==> src/rtl/md_pkg.sv <==
// Shared definitions for the MD/MDS rotate-and-mask execution unit.
//   - operand, register-index, immediate and op-select widths
//   - op encodings driven by the decoder (values 6 and 7 are illegal)
//   - CR0 bit positions within the 4-bit cr0 field (LT, GT, EQ, SO from MSB)
//   - rotl64 helper
package md_pkg;

  localparam int unsigned dataWidth = 64;
  localparam int unsigned regWidth  = 5;
  localparam int unsigned immWidth  = 6;
  localparam int unsigned opWidth   = 3;

  typedef enum logic [opWidth-1:0] {
    OP_RLDICL = 3'd0,
    OP_RLDICR = 3'd1,
    OP_RLDIC  = 3'd2,
    OP_RLDIMI = 3'd3,
    OP_RLDCL  = 3'd4,
    OP_RLDCR  = 3'd5
  } md_op_e;

  localparam int unsigned Cr0Lt = 3;
  localparam int unsigned Cr0Gt = 2;
  localparam int unsigned Cr0Eq = 1;
  localparam int unsigned Cr0So = 0;

  // Rotate left by n: the upper half of the doubled word shifted left.
  function automatic logic [dataWidth-1:0] rotl64(input logic [dataWidth-1:0] x,
                                                  input logic [immWidth-1:0]  n);
    logic [2*dataWidth-1:0] dbl;
    dbl = {x, x} << n;
    return dbl[2*dataWidth-1:dataWidth];
  endfunction

endpackage

==> src/rtl/md_rotate_unit_if.sv <==
// Handshake and payload bundle of the rotate unit.
//   Input side : valid_i/ready_o handshake, op_i, rs_i, ra_i, rb_i, dest_i, shLow_i,
//                shHigh_i, imm_i, rc_i, xerSo_i
//   Output side: valid_o/ready_i handshake, result_o, dest_o, crValid_o, cr0_o, illegal_o
// Modport slave is the unit; modport master is the producer/consumer around it.
interface md_rotate_unit_if;
  import md_pkg::*;

  logic                 valid_i;
  logic                 ready_o;
  logic [opWidth-1:0]   op_i;
  logic [dataWidth-1:0] rs_i;
  logic [dataWidth-1:0] ra_i;
  logic [dataWidth-1:0] rb_i;
  logic [regWidth-1:0]  dest_i;
  logic [4:0]           shLow_i;
  logic                 shHigh_i;
  logic [immWidth-1:0]  imm_i;
  logic                 rc_i;
  logic                 xerSo_i;

  logic                 valid_o;
  logic                 ready_i;
  logic [dataWidth-1:0] result_o;
  logic [regWidth-1:0]  dest_o;
  logic                 crValid_o;
  logic [3:0]           cr0_o;
  logic                 illegal_o;

  modport slave (
    input  valid_i, op_i, rs_i, ra_i, rb_i, dest_i, shLow_i, shHigh_i, imm_i, rc_i, xerSo_i,
    input  ready_i,
    output ready_o,
    output valid_o, result_o, dest_o, crValid_o, cr0_o, illegal_o
  );

  modport master (
    output valid_i, op_i, rs_i, ra_i, rb_i, dest_i, shLow_i, shHigh_i, imm_i, rc_i, xerSo_i,
    output ready_i,
    input  ready_o,
    input  valid_o, result_o, dest_o, crValid_o, cr0_o, illegal_o
  );

endinterface

==> src/rtl/md_mask_gen.sv <==
// Combinational rotate mask generator.
//   x    : first one-bit, big-endian bit index (bit 0 = MSB)
//   y    : last one-bit, big-endian bit index
//   mask : ones in x..y when x <= y, otherwise ones in x..63 and 0..y (wrap)
module md_mask_gen
  import md_pkg::*;
(
  input  logic [immWidth-1:0]  x,
  input  logic [immWidth-1:0]  y,
  output logic [dataWidth-1:0] mask
);

  always_comb begin
    logic [immWidth-1:0] isa;
    mask = '0;
    for (int i = 0; i < dataWidth; i++) begin
      // Vector bit i carries big-endian bit 63-i.
      isa = immWidth'(dataWidth - 1 - i);
      if (x <= y) begin
        mask[i] = (isa >= x) && (isa <= y);
      end else begin
        mask[i] = (isa >= x) || (isa <= y);
      end
    end
  end

endmodule

==> src/rtl/md_rotate_unit.sv <==
// Two-stage rotate-and-mask unit for rldicl, rldicr, rldic, rldimi, rldcl, rldcr.
//   clock_i : clock, rising edge
//   reset_i : asynchronous active-high reset, clears both stages
//   bus     : slave side of md_rotate_unit_if (input op handshake, result handshake)
// Stage 1 rotates and builds the mask; stage 2 masks, merges and derives CR0.
module md_rotate_unit
  import md_pkg::*;
(
  input logic            clock_i,
  input logic            reset_i,
  md_rotate_unit_if.slave bus
);

  // Decode and stage-1 datapath.
  logic [immWidth-1:0]  sh, mbe, shift_n, mask_x, mask_y;
  logic                 reg_shift, op_illegal, op_insert;
  logic [dataWidth-1:0] rot, mask;

  assign sh  = {bus.shHigh_i, bus.shLow_i};
  // mb/me field is stored rotated: its last bit is the most significant.
  assign mbe = {bus.imm_i[0], bus.imm_i[immWidth-1:1]};

  assign reg_shift  = (bus.op_i == OP_RLDCL) || (bus.op_i == OP_RLDCR);
  assign op_insert  = (bus.op_i == OP_RLDIMI);
  assign op_illegal = bus.op_i[2] & bus.op_i[1];

  // Only the low six bits of RB form the shift count.
  logic unused_rb;
  assign unused_rb = ^bus.rb_i[dataWidth-1:immWidth];

  assign shift_n = reg_shift ? bus.rb_i[immWidth-1:0] : sh;
  assign rot     = rotl64(bus.rs_i, shift_n);

  always_comb begin
    mask_x = mbe;
    mask_y = immWidth'(dataWidth - 1);
    case (bus.op_i)
      OP_RLDICL, OP_RLDCL: begin
        mask_x = mbe;
        mask_y = immWidth'(dataWidth - 1);
      end
      OP_RLDICR, OP_RLDCR: begin
        mask_x = '0;
        mask_y = mbe;
      end
      OP_RLDIC, OP_RLDIMI: begin
        mask_x = mbe;
        mask_y = immWidth'(dataWidth - 1) - sh;
      end
      default: ;
    endcase
  end

  md_mask_gen u_mask_gen (
    .x    (mask_x),
    .y    (mask_y),
    .mask (mask)
  );

  // Stage registers.
  logic                 s1_valid_q, s1_rc_q, s1_so_q, s1_illegal_q, s1_insert_q;
  logic [dataWidth-1:0] s1_rot_q, s1_mask_q, s1_ra_q;
  logic [regWidth-1:0]  s1_dest_q;

  logic                 valid_q, cr_valid_q, illegal_q;
  logic [dataWidth-1:0] result_q;
  logic [regWidth-1:0]  dest_q;
  logic [3:0]           cr0_q;

  logic s1_load, s2_load;

  assign s2_load     = ~valid_q | bus.ready_i;
  assign s1_load     = ~s1_valid_q | s2_load;
  assign bus.ready_o = s1_load;

  // Stage-2 datapath.
  logic [dataWidth-1:0] rot_masked, result_d;
  logic                 cr_valid_d;
  logic [3:0]           cr0_d;

  always_comb begin
    rot_masked = s1_rot_q & s1_mask_q;
    result_d   = s1_insert_q ? (rot_masked | (s1_ra_q & ~s1_mask_q)) : rot_masked;
    if (s1_illegal_q) begin
      result_d = '0;
    end
    cr_valid_d = s1_rc_q & ~s1_illegal_q;
    cr0_d      = '0;
    if (cr_valid_d) begin
      cr0_d[Cr0Lt] = result_d[dataWidth-1];
      cr0_d[Cr0Gt] = ~result_d[dataWidth-1] & (|result_d);
      cr0_d[Cr0Eq] = ~(|result_d);
      cr0_d[Cr0So] = s1_so_q;
    end
  end

  always_ff @(posedge clock_i or posedge reset_i) begin
    if (reset_i) begin
      s1_valid_q   <= 1'b0;
      s1_rot_q     <= '0;
      s1_mask_q    <= '0;
      s1_ra_q      <= '0;
      s1_dest_q    <= '0;
      s1_rc_q      <= 1'b0;
      s1_so_q      <= 1'b0;
      s1_illegal_q <= 1'b0;
      s1_insert_q  <= 1'b0;
    end else if (s1_load) begin
      s1_valid_q <= bus.valid_i;
      if (bus.valid_i) begin
        s1_rot_q     <= rot;
        s1_mask_q    <= mask;
        s1_ra_q      <= bus.ra_i;
        s1_dest_q    <= bus.dest_i;
        s1_rc_q      <= bus.rc_i;
        s1_so_q      <= bus.xerSo_i;
        s1_illegal_q <= op_illegal;
        s1_insert_q  <= op_insert;
      end
    end
  end

  always_ff @(posedge clock_i or posedge reset_i) begin
    if (reset_i) begin
      valid_q    <= 1'b0;
      result_q   <= '0;
      dest_q     <= '0;
      cr_valid_q <= 1'b0;
      cr0_q      <= '0;
      illegal_q  <= 1'b0;
    end else if (s2_load) begin
      valid_q <= s1_valid_q;
      if (s1_valid_q) begin
        result_q   <= result_d;
        dest_q     <= s1_dest_q;
        cr_valid_q <= cr_valid_d;
        cr0_q      <= cr0_d;
        illegal_q  <= s1_illegal_q;
      end
    end
  end

  assign bus.valid_o   = valid_q;
  assign bus.result_o  = result_q;
  assign bus.dest_o    = dest_q;
  assign bus.crValid_o = cr_valid_q;
  assign bus.cr0_o     = cr0_q;
  assign bus.illegal_o = illegal_q;

endmodule
==> src/flat_wrapper.sv <==
// flat-port wrapper written by rule: the top's interface ports become plain ports
module md_rotate_unit_flat import md_pkg::*;
  (clock_i, reset_i, bus_valid_i, bus_op_i, bus_rs_i, bus_ra_i, bus_rb_i, bus_dest_i, bus_shLow_i, bus_shHigh_i, bus_imm_i, bus_rc_i, bus_xerSo_i, bus_ready_i, bus_ready_o, bus_valid_o, bus_result_o, bus_dest_o, bus_crValid_o, bus_cr0_o, bus_illegal_o);
  md_rotate_unit_if bus_i ();
  input logic clock_i;
  input logic reset_i;
  input wire logic [$bits(bus_i.valid_i)-1:0] bus_valid_i;
  input wire logic [$bits(bus_i.op_i)-1:0] bus_op_i;
  input wire logic [$bits(bus_i.rs_i)-1:0] bus_rs_i;
  input wire logic [$bits(bus_i.ra_i)-1:0] bus_ra_i;
  input wire logic [$bits(bus_i.rb_i)-1:0] bus_rb_i;
  input wire logic [$bits(bus_i.dest_i)-1:0] bus_dest_i;
  input wire logic [$bits(bus_i.shLow_i)-1:0] bus_shLow_i;
  input wire logic [$bits(bus_i.shHigh_i)-1:0] bus_shHigh_i;
  input wire logic [$bits(bus_i.imm_i)-1:0] bus_imm_i;
  input wire logic [$bits(bus_i.rc_i)-1:0] bus_rc_i;
  input wire logic [$bits(bus_i.xerSo_i)-1:0] bus_xerSo_i;
  input wire logic [$bits(bus_i.ready_i)-1:0] bus_ready_i;
  output wire logic [$bits(bus_i.ready_o)-1:0] bus_ready_o;
  output wire logic [$bits(bus_i.valid_o)-1:0] bus_valid_o;
  output wire logic [$bits(bus_i.result_o)-1:0] bus_result_o;
  output wire logic [$bits(bus_i.dest_o)-1:0] bus_dest_o;
  output wire logic [$bits(bus_i.crValid_o)-1:0] bus_crValid_o;
  output wire logic [$bits(bus_i.cr0_o)-1:0] bus_cr0_o;
  output wire logic [$bits(bus_i.illegal_o)-1:0] bus_illegal_o;
  assign bus_i.valid_i = bus_valid_i;
  assign bus_i.op_i = bus_op_i;
  assign bus_i.rs_i = bus_rs_i;
  assign bus_i.ra_i = bus_ra_i;
  assign bus_i.rb_i = bus_rb_i;
  assign bus_i.dest_i = bus_dest_i;
  assign bus_i.shLow_i = bus_shLow_i;
  assign bus_i.shHigh_i = bus_shHigh_i;
  assign bus_i.imm_i = bus_imm_i;
  assign bus_i.rc_i = bus_rc_i;
  assign bus_i.xerSo_i = bus_xerSo_i;
  assign bus_i.ready_i = bus_ready_i;
  assign bus_ready_o = bus_i.ready_o;
  assign bus_valid_o = bus_i.valid_o;
  assign bus_result_o = bus_i.result_o;
  assign bus_dest_o = bus_i.dest_o;
  assign bus_crValid_o = bus_i.crValid_o;
  assign bus_cr0_o = bus_i.cr0_o;
  assign bus_illegal_o = bus_i.illegal_o;
  md_rotate_unit u_core (.clock_i(clock_i), .reset_i(reset_i), .bus(bus_i));
endmodule
==> config.mk <==
export PLATFORM = asap7
export DESIGN_NAME = md_rotate_unit_flat
export DESIGN_NICKNAME = d
export VERILOG_FILES = /design/src/rtl/md_pkg.sv /design/src/rtl/md_rotate_unit_if.sv /design/src/rtl/md_mask_gen.sv /design/src/rtl/md_rotate_unit.sv /design/src/flat_wrapper.sv
export SDC_FILE = /design/constraint.sdc
export NUM_CORES = 1
export LEC_CHECK = 0
export BUFFER_PORTS_ARGS = -buffer_cell BUFx4_ASAP7_75t_R
export CAP_MARGIN = 15
export CORE_UTILIZATION = 60
export CORNER = TC
export CTS_CLUSTER_DIAMETER = 10
export DETAILED_ROUTE_END_ITERATION = 10
export PLACE_DENSITY = 0.89
export REMOVE_ABC_BUFFERS = 1
export SYNTH_ARGS = -nofsm -noshare
export SYNTH_HDL_FRONTEND = slang
export SYNTH_SLANG_ARGS = --single-unit
==> constraint.sdc <==
# times in ps, capacitances in fF
create_clock -name clock_i -period 2350 [get_ports clock_i]
set_clock_uncertainty 15 [all_clocks]
set_input_delay 470 -clock clock_i [delete_from_list [all_inputs] [get_ports clock_i]]
set_output_delay 470 -clock clock_i [all_outputs]
set_load 5 [all_outputs]
==> metrics.md, run 1 <==
| Metric | Value |
|---|---|
| Critical Path Max Stage Delay | 51 ps |
| Post-CTS Resized | 0 |
| Max Fclk | 901.0 MHz |
| CP Launch Type | input port |
| Wire length on M3 | 4234 um |
| Cts hold-fix bufs | 0 |
| WP data arrival | approximately 620 ps |
| Setup crit end kind | output port |
| DR vias | approximately 27000 |
| RSZ-0062 raised after global routing | no |
| GR Util All Layers | between 10% and 20% |
| Fin crit share | a little under half |
| Tightest Pin Transition | 338.5 ps |
| DR iter-0 viols | 1057 |
| Uppermost routed layer | M7 |
| CP Cell Sequence | BUFx4, OR3x1, BUFx3, BUFx4 |
| Post-synthesis sequential area ratio | 32.70% |
| Residual DRC count | 0 |
| Yosys cell types | between 40 and 50 |
| Fin. max-slew vios | 29 |
| Worst reg2reg endpoint | u_core.s1_rot_q[18]$_DFFE_PP0P_ |
| Postcts setup bufs | 0 |
| CTS root buffer | BUFx8 |
| Core area | ~530 sq um |
| Max VDD drop | 0.7361 mV |
| CTS clock-pin slew for the worst setup and hold paths | 17 ps |
| Worst r2r path cells | 7 |
| #FFs+latches synth | 278 |
| CP endpoint | bus_ready_o |
| Port buffer count | 236 |
| CP startpoint | bus_ready_i |
| Nets | 2952 |
| Bufs and invs on worst path | 3 |
| Detailed placement HPWL | 6200 um |
| WL M4 | 1333 um |
| Drt total wl | around 8400 um |
| Yosys warns | 1 |
| Routed length per instance | slightly below 3 um |
| Syn avg cell area | around 0.13 sq um |
| Internal cell power | about 0.32 mW |
| Async SR Flop Fraction | 100.0% |
| Post-synthesis cell count | 2427 |
| CTS Sinks | 278 |
| FILL cells | 2592 |
| Num ports | 295 |
| Crit Path Max Fanout | 25 |
| Reg-to-reg slack, setup | 1765 ps |
| Sw power | ~0.2 mW |
| TritonCTS clock tree | done |
| R2R Path Start | u_core.s1_valid_q$_DFFE_PP0P_ |
| Status | complete, but fails checks |
| Post-synth top flop | DFFASRHQNx1 |
| Worst Setup Slack, final | 1240 ps |
| Tmin final | 1110 ps |
| Most used cell, CP | BUFx4 |
| ANT nets after route | 0 |
| Netlist Area Pre-Place | 322.3 sq um |
| First-pass GRT wire length | 12780 um |
| Min-delay worst type | reg2reg |
| DRT Pass-1 Iters | 4 |
| Initial Util | 60.76% |
| Leakage | 253.2 nW |
| Clock latency on the worst-skew pair | 88 ps |
| Switching Fraction | just under 40% |
| # setup viols final | 0 |
| FP Rows | 85 |
| Die Area | 633.9 sq um |
| Comb pwr share | 44.3% |
| Stages on worst setup path | 4 |
| Setup TNS | 0 ps |
| Req. time, crit path | 1865 ps |
| CTS HTree Levels | 1 |
| Total power per unit cell area | 1484 mW/mm^2 |
| Number of antenna diodes | 0 |
| Cell family with most CP delay | buffers and inverters |
| Sequential power share | 36.3% |
| Die width | 25.18 um |
| Area leader, netlist | DFFASRHQNx1 |
| Slew headroom | -5.769% |
| Chip height | 25.18 um |
| WL M2 | 2460 um |
| RD Place Congestion | around 0.63 |
| Final Hold Vio Count | 0 |
| Largest net degree at the start of global routing | 132 |
| Area growth from synthesis to layout | 9.093% |
| Power share of the clock group | 19.4% |
| Grt ovf | 0 |
| Crit path kind | in2out |
| Vias in the first global route | 23372 |
| Top cells by area, synth | DFFASRHQNx1 (33%), OA21x2 (10%), AO21x1 (5.4%), OA211x2 (5.2%), OAI22x1 (4.7%) |
| Critical path's slowest cell | BUFx4 |
| DP Worst Slack | 1245 ps |
| Ratio of cells with drive above 1 in the final layout | 36.57% |
| Max-cap viol count | 0 |
| Yosys top cell area share | 32.70% |
| Violated checks | max-slew violations |
| Clock tree buffer depth | 3 |
| Vias per cell | 9.210 |
| Num CTS Buffers | 16 |
-- cell families (layout without fill, tap and decap cells) --
family,count (synthesis),after routing,synth area share [%]
AOI/OAI and AO/OA,1059,1059,38.40
and+or+nand+nor,627,627,18.38
buffers and inverters,422,461,8.862
DFF,278,278,32.70
adders and majority gates,38,38,1.547
xor gates and xnor gates,2,2,0.09952
other,1,278,0.01357
-- layout make-up --
type	count	area [sq um]	area share (%)
repair buffers	260	26.36	7.497
inverters	174	7.771	2.210
flip-flops and latches	278	105.4	29.97
multi-input cells	1726	188.4	53.57
tie cells	278	12.16	3.458
well taps	170	4.957	1.410
clock buffers	20	5.570	1.584
clock inverters	7	1.050	0.2986
-- synthesized netlist by cell type, types with 9 or more instances --
| library cell | n |
|---|---|
| BUFx12f | 9 |
| MAJx2 | 38 |
| BUFx3 | 26 |
| DFFASRHQNx1 | 278 |
| NOR2x1 | 39 |
| AO221x1 | 35 |
| OA22x2 | 53 |
| OAI22x1 | 105 |
| OR4x1 | 94 |
| OR2x2 | 59 |
| OAI21x1 | 19 |
| BUFx2 | 202 |
| INVx1 | 171 |
| AND3x1 | 53 |
| AND4x1 | 133 |
| AO22x1 | 90 |
| OA21x2 | 324 |
| AOI221x1 | 32 |
| AND2x2 | 64 |
| OA211x2 | 143 |
| AOI21x1 | 37 |
| OR3x1 | 47 |
| NAND2x1 | 118 |
| AO21x1 | 198 |
-- per-stage QoR --
stage	total power, mW	utilization (%)	instance area, sq um	instances	hold slack, ps
finish	0.5220	66.29	351.6	2913	41.52
global route	0.5351	66.29	351.6	2913	43.18
CTS	0.5189	66.29	351.6	2913	42.09
detailed placement	0.4196	65.04	345.0	2886	42.64
global placement	0.4154	65.04	345.0	2886	41.93
floorplan	0.3657	-	313.6	2456	40.14
-- flip-flops by register name (all words and copies together), names as in the netlist, 4 cells and up --
name,flops
u_core.bus.dest_o,5
u_core.s1_rot_q,64
u_core.bus.result_o,64
u_core.s1_ra_q,64
u_core.s1_mask_q,64
u_core.s1_dest_q,5
u_core.bus.cr0_o,4
-- cell usage in the layout (no fill, tap or decap), types with 59 or more instances in the layout --
| master | n |
|---|---|
| BUFx4 | 236 |
| NAND2x1 | 118 |
| INVx1 | 169 |
| TIEHIx1 | 278 |
| DFFASRHQNx1 | 278 |
| OA21x2 | 324 |
| AND2x2 | 64 |
| AO21x1 | 198 |
| OAI22x1 | 105 |
| OR2x2 | 59 |
| OR4x1 | 94 |
| AND4x1 | 133 |
| AO22x1 | 89 |
| OA211x2 | 143 |
-- power groups by stage --
| stage | sequential (mW) | clock [mW] | combinational [mW] |
|---|---|---|---|
| after floorplan | 0.186 | 0 | 0.179 |
| after global placement | 0.191 | 0 | 0.224 |
| after detailed placement | 0.192 | 0 | 0.228 |
| after CTS | 0.189 | 0.101 | 0.228 |
| after global routing | 0.191 | 0.105 | 0.239 |
| final | 0.189 | 0.101 | 0.231 |
-- worst min-delay path by stage --
stage / from / cells past startpoint / slack [ps] / end
after floorplan: u_core.bus.result_o[4]$_DFFE_PP0P_ / 1 / 40 / u_core.bus.result_o[4]$_DFFE_PP0P_
after global placement: u_core.bus.cr0_o[0]$_DFFE_PP0P_ / 1 / 42 / u_core.bus.cr0_o[0]$_DFFE_PP0P_
after detailed placement: u_core.bus.result_o[55]$_DFFE_PP0P_ / 1 / 43 / u_core.bus.result_o[55]$_DFFE_PP0P_
after CTS: u_core.bus.result_o[55]$_DFFE_PP0P_ / 1 / 42 / u_core.bus.result_o[55]$_DFFE_PP0P_
after global routing: u_core.bus.result_o[55]$_DFFE_PP0P_ / 1 / 43 / u_core.bus.result_o[55]$_DFFE_PP0P_
final: u_core.bus.result_o[50]$_DFFE_PP0P_ / 1 / 42 / u_core.bus.result_o[50]$_DFFE_PP0P_
-- metal layers --
metal  track usage, %  vias up
M6             0.1377        4
M5              4.317        6
M3              31.88     2697
M4              4.173      304
M1                  -     9429
M2              34.65    14388
M7             0.2457        -
(Power assumes the default switching activity.)
==> run 2, diff against run 1 <==
clock period = 1136 ps   (was 2350 ps; I/O delays follow)
==> metrics.md, run 2 (same netlist as run 1, synthesis figures left out) <==
| Metric | Value |
|---|---|
| Min-delay worst type | reg2reg |
| WP data arrival | 909 ps (+284 ps) |
| WL M4 | 1424 um (+6.8%) |
| Postcts setup bufs | 0 (unchanged) |
| Largest net degree at the start of global routing | 165 (+25%) |
| Routed length per instance | 2.914 um (+0.62%) |
| Most frequent cells in the layout | OA21x2 (324), DFFASRHQNx1 (278), TIEHIx1 (278), BUFx4 (236), AO21x1 (198) |
| Chip height | 25.18 um (unchanged) |
| Slew headroom | -10.22% (-4.4 points) |
| Max Fclk | between 1000 and 1500 MHz |
| Num CTS Buffers | 16 (unchanged) |
| Finished Layout Cells | 2913 (unchanged) |
| Fin. max-slew vios | 45 (+55%) |
| Vias in the first global route | 23181 (-0.82%) |
| Num ports | 295 (unchanged) |
| Tmin final | between 800 and 900 ps |
| Max VDD drop | 1.383 mV (+88%) |
| CTS Sinks | 278 (unchanged) |
| Status | complete, but fails checks |
| GR Util All Layers | 15.37% (-0.022 points) |
| Post-CTS Resized | 0 (unchanged) |
| Vias per cell | 9.300 (+0.98%) |
| CTS clock-pin slew for the worst setup and hold paths | 18 ps (about the same) |
| WL M2 | 2423 um (-1.5%) |
| Grt ovf | 0 (unchanged) |
| Ratio of cells with drive above 1 in the final layout | 36.57% (unchanged) |
| DR iter-0 viols | 1169 (+11%) |
| Clock tree buffer depth | 3 (unchanged) |
| Initial Util | 60.76% (unchanged) |
| Die width | 25.18 um (unchanged) |
| CP Launch Type | input port |
| Port buffer count | 236 (unchanged) |
| Inst Count DP | 2884 (-0.069%) |
| Final Hold Vio Count | 0 (unchanged) |
| RSZ-0062 raised after global routing | no |
| Crit Path Max Fanout | 141 (+460%) |
| CTS HTree Levels | 1 (unchanged) |
| ANT nets after route | 0 (unchanged) |
| Hold path depth | 1 (unchanged) |
| FP Rows | 85 (unchanged) |
| Crit path kind | in2reg |
| Tightest Pin Transition | 352.7 ps (+14.24 ps) |
| Residual DRC count | 0 (unchanged) |
| Wire length on M3 | 4199 um (-0.83%) |
| Nets | 2951 (-0.034%) |
| Power, Total | 1.087 mW (+110%) |
| Fin crit share | 74.56% |
| Die Area | 633.9 sq um (unchanged) |
| Clock latency on the worst-skew pair | 89 ps (about the same) |
| DRT Pass-1 Iters | 5 (+1) |
| Number of antenna diodes | 0 (unchanged) |
| Area growth from synthesis to layout | 9.278% |
| Setup crit end kind | flop |
| Detailed placement HPWL | 6228 um (+0.45%) |
| TritonCTS clock tree | done |
| Violated checks | max-slew violations |
| Max-cap viol count | 0 (unchanged) |
| Drt total wl | 8489 um (+0.62%) |
| First-pass GRT wire length | 12780 um (about the same) |
| Core area | 530.4 sq um (unchanged) |
| Total power per unit cell area | 3086 mW/mm^2 (+110%) |
| Leakage | 254.6 nW (+0.57%) |
| Cts hold-fix bufs | 0 (unchanged) |
| RD Place Congestion | 0.6312 (+0.14%) |
| # setup viols final | 0 (unchanged) |
| Commonest non-fill, non-tap cell in the layout | OA21x2 |
| Req. time, crit path | 1198 ps (-667 ps) |
| CTS root buffer | BUFx8 |
| DR vias | 27090 (+0.98%) |
| Worst r2r path cells | 7 (unchanged) |
==> run 2: final timing paths <==
kind / start / end / slack [ps]
setup reg to reg: u_core.bus.valid_o$_DFFE_PP0P_ / u_core.s1_rot_q[22]$_DFFE_PP0P_ / 563
max in group asynchronous: reset_i / u_core.s1_mask_q[0]$_DFFE_PP0P_ / 685
setup / recovery: bus_op_i[2] / u_core.s1_mask_q[58]$_DFFE_PP0P_ / 289
hold / removal: u_core.bus.result_o[10]$_DFFE_PP0P_ / u_core.bus.result_o[10]$_DFFE_PP0P_ / 42
min in group asynchronous: reset_i / u_core.bus.crValid_o$_DFFE_PP0P_ / 162
hold reg to reg: u_core.bus.result_o[10]$_DFFE_PP0P_ / u_core.bus.result_o[10]$_DFFE_PP0P_ / 42
==> run 2: metrics by stage <==
| step | utilization (%) | setup TNS [ps] | hold WS (ps) | area [sq um] | worst slack, ps |
|---|---|---|---|---|---|
| global route | 66.40 | 0 | 43.82 | 352.2 | 308.9 |
| detailed placement | 65.04 | 0 | 42.83 | 345.0 | 256.8 |
| global placement | 65.04 | 0 | 42.14 | 345.0 | 274.5 |
| CTS | 66.32 | 0 | 40.72 | 351.8 | 342.4 |
| finish | 66.40 | 0 | 41.97 | 352.2 | 289.0 |
| floorplan | - | -76403 | 40.14 | 313.6 | -884.1 |
==> run 2: worst max-delay path: stages <==
cell and delay, ps:
BUFx4 71, INVx5 88, AND2x2 73, AOI22x1 91, AO222x2 61, AOI22x1 12
BUFx3 69, AO221x1 61, OA211x2 38, AO21x1 24
==> run 2: metal layers <==
layer	part of all wire (%)	GRT usage, %
M7	0	0
M6	0.035	0
M5	5.2	4.910
M4	17	4.240
M3	49	31.14
M2	29	35.07
==> run 2: layout make-up <==
| class | count | area (sq um) |
|---|---|---|
| clock buffer | 23 | 6.124 |
| clock inverter | 5 | 0.6561 |
| tap | 170 | 4.957 |
| tie | 278 | 12.16 |
| multi-input combinational | 1726 | 188.4 |
| fill | 2528 | 178.2 |
| sequential | 278 | 105.4 |
| timing repair buffer | 259 | 26.80 |
| inverter | 174 | 7.771 |
==> run 2: power breakdown <==
| part | leakage, nW | total, mW | switching (mW) | internal (mW) |
|---|---|---|---|---|
| clock | 9.97 | 0.217 | 0.102 | 0.115 |
| sequential | 50.3 | 0.392 | 0.0522 | 0.339 |
| combinational | 194 | 0.478 | 0.260 | 0.218 |
| total | 255 | 1.09 | 0.414 | 0.672 |
==> run 3, diff against run 2 <==
clock period = 880 ps   (was 1136 ps; I/O delays follow)
==> metrics.md, run 3 (same netlist as run 1, synthesis figures left out) <==
| Metric | Value |
|---|---|
| Status | complete, but fails checks |
| Violated checks | max-slew violations |
| Post-CTS Resized | 0 (unchanged) |
| Most frequent cells in the layout | OA21x2 (324), DFFASRHQNx1 (278), TIEHIx1 (278), BUFx4 (236), AO21x1 (198) |
| Clock latency on the worst-skew pair | 89 ps (about the same) |
| Final Hold Vio Count | 0 (unchanged) |
| Commonest non-fill, non-tap cell in the layout | OA21x2 |
| Inst Count DP | 2888 (+0.14%) |
| Routed length per instance | 2.916 um (about the same) |
| Largest net degree at the start of global routing | 170 (+3.0%) |
| Vias in the first global route | 23327 (+0.63%) |
| FP Rows | 85 (unchanged) |
| CTS root buffer | BUFx8 |
| Min-Delay Startpoint | u_core.bus.result_o[12]$_DFFE_PP0P_ |
| Final core utilization | 66.51% (+0.10 points) |
| Reg-to-reg slack, setup | 351 ps (-212 ps) |
| Finished Layout Cells | 2917 (+0.14%) |
| Worst r2r path cells | 7 (unchanged) |
| Die width | 25.18 um (unchanged) |
| WP data arrival | 702 ps (-207 ps) |
| Num CTS Buffers | 16 (unchanged) |
| Ratio of cells with drive above 1 in the final layout | 36.66% (+0.092 points) |
| Multi-input logic area | 188.4 sq um (unchanged) |
| Die Area | 633.9 sq um (unchanged) |
| Hold path depth | 1 (unchanged) |
| Residual DRC count | 0 (unchanged) |
| DR vias | 27209 (+0.44%) |
| # setup viols final | 0 (unchanged) |
| Slew headroom | -1.755% (+8.5 points) |
| Critical Path Max Stage Delay | 83 ps (-9 ps) |
| Setup crit end kind | flop |
| Chip height | 25.18 um (unchanged) |
| Cts hold-fix bufs | 0 (unchanged) |
| Tightest Pin Transition | 325.6 ps (-27.08 ps) |
| Hold Crit Endpoint | u_core.bus.result_o[12]$_DFFE_PP0P_ |
| Min-delay worst type | reg2reg |
| Detailed placement HPWL | 6213 um (-0.25%) |
| Worst reg2reg endpoint | u_core.s1_mask_q[1]$_DFFE_PP0P_ |
| Critical path's slowest cell | BUFx3 |
| CTS clock-pin slew for the worst setup and hold paths | 16 ps (about the same) |
| DR iter-0 viols | 1236 (+5.7%) |
| Vias per cell | 9.328 (+0.30%) |
| Fin crit share | 73.92% |
| Core area | 530.4 sq um (unchanged) |
| DRT Pass-1 Iters | 4 (-1) |
| Max Fclk | 1537 MHz |
| Num ports | 295 (unchanged) |
| Postcts setup bufs | 0 (unchanged) |
| Clock tree buffer depth | 3 (unchanged) |
| Crit path kind | in2reg |
| Setup TNS | 0 ps (unchanged) |
| Power, Total | 1.397 mW (+29%) |
| Tmin final | 650.5 ps |
| Drt total wl | 8506 um (+0.20%) |
| Leakage | 255.6 nW (+0.39%) |
| CP Launch Type | input port |
| Initial Util | 60.76% (unchanged) |
| Req. time, crit path | 931 ps (-267 ps) |
| GR Util All Layers | 15.45% (+0.074 points) |
| Crit Path Max Fanout | 85 (-40%) |
| R2R Path Start | u_core.s1_valid_q$_DFFE_PP0P_ |
| RSZ-0062 raised after global routing | no |
| Max VDD drop | 1.848 mV (+34%) |
| Max-cap viol count | 0 (unchanged) |
| Number of antenna diodes | 0 (unchanged) |
| Nets | 2955 (+0.14%) |
| Bufs and invs on worst path | 4 (+1) |
| Total power per unit cell area | 3961 mW/mm^2 (+28%) |
| CTS HTree Levels | 1 (unchanged) |
| TritonCTS clock tree | done |
| Reg area | 105.4 sq um (unchanged) |
| CTS Sinks | 278 (unchanged) |
| FILL cells | 2545 (+0.67%) |
| First-pass GRT wire length | 12810 um (+0.28%) |
| RD Place Congestion | 0.6248 (-1.0%) |
| Fin. max-slew vios | 22 (-51%) |
| ANT nets after route | 0 (unchanged) |
| Fin Hold WS | 41.76 ps (-0.2082 ps) |
| CP Cell Sequence | BUFx4, INVx5, AND2x2, AOI22x1, BUFx3, AO222x2, AOI22x1, BUFx3, AO221x1, OA211x2, AO21x1 |
| Cell family with most CP delay | buffers and inverters |
| Port buffer count | 236 (unchanged) |
| Grt ovf | 0 (unchanged) |
| Area growth from synthesis to layout | 9.450% |
-- run 3: cell types whose count changed in the layout (fill, tap and decap cells not counted) --
cell | before | now
BUFx3 | 17 | 14
BUFx6f | 4 | 10
INVx4 | 2 | 3
BUFx8 | 7 | 5
CKINVDCx5p33 | 1 | 0
INVx5 | 2 | 3
CKINVDCx6p67 | 0 | 1
BUFx2 | 0 | 1
-- run 3: area by class of cell --
type                            count  area share [%]
Tap cell                          170           1.405
Clock inverter                      7          0.2480
Timing Repair Buffer              263           7.828
Sequential cell                   278           29.87
Tie cell                          278           3.447
Multi-Input combinational cell   1726           53.40
Clock buffer                       21           1.600
Inverter                          174           2.203
-- run 3: metrics by stage --
| stage | setup slack (ps) | instance area, sq um |
|---|---|---|
| finish | 229.5 | 352.8 |
| global route | 237.7 | 352.8 |
| CTS | 263.7 | 352.3 |
| detailed placement | 173.4 | 345.8 |
| global placement | 186.0 | 345.8 |
| floorplan | -1089 | 313.6 |
-- run 3: worst reg2reg max path, stage delays in order, from the launching register on --
cell and delay (ps):
DFFASRHQNx1 79, OR3x1 68, NAND2x1 43, BUFx6f 51
BUFx10 82, BUFx24 71, AND2x2 85, AO21x1 16
-- run 3: worst max-delay path by stage --
stage / start / end / slack [ps] / cells after the start
after global routing: bus_op_i[2] / u_core.s1_mask_q[25]$_DFFE_PP0P_ / 238 / 11
after floorplan: bus_ready_i / u_core.s1_rot_q[48]$_DFFE_PP0P_ / -1089 / 5
final: bus_op_i[2] / u_core.s1_mask_q[17]$_DFFE_PP0P_ / 229 / 11
after detailed placement: bus_op_i[2] / u_core.s1_mask_q[25]$_DFFE_PP0P_ / 173 / 11
after CTS: bus_op_i[2] / u_core.s1_mask_q[25]$_DFFE_PP0P_ / 264 / 11
after global placement: bus_op_i[2] / u_core.s1_mask_q[25]$_DFFE_PP0P_ / 186 / 11
-- run 3: power breakdown --
part           internal (mW)  total [mW]  switching [mW]
sequential             0.438       0.505          0.0674
combinational          0.283       0.619           0.336
clock                  0.139       0.273           0.134
-- run 3: layer usage --
| layer | wire length (um) | vias to the layer above | track usage, % |
|---|---|---|---|
| M1 | - | 9436 | - |
| M2 | 2509 | 14642 | 35.01 |
| M3 | 4243 | 2836 | 31.55 |
| M4 | 1321 | 291 | 4.077 |
| M5 | 429 | 4 | 5.042 |
| M6 | 2 | 0 | 0 |
| M7 | 0 | - | 0 |
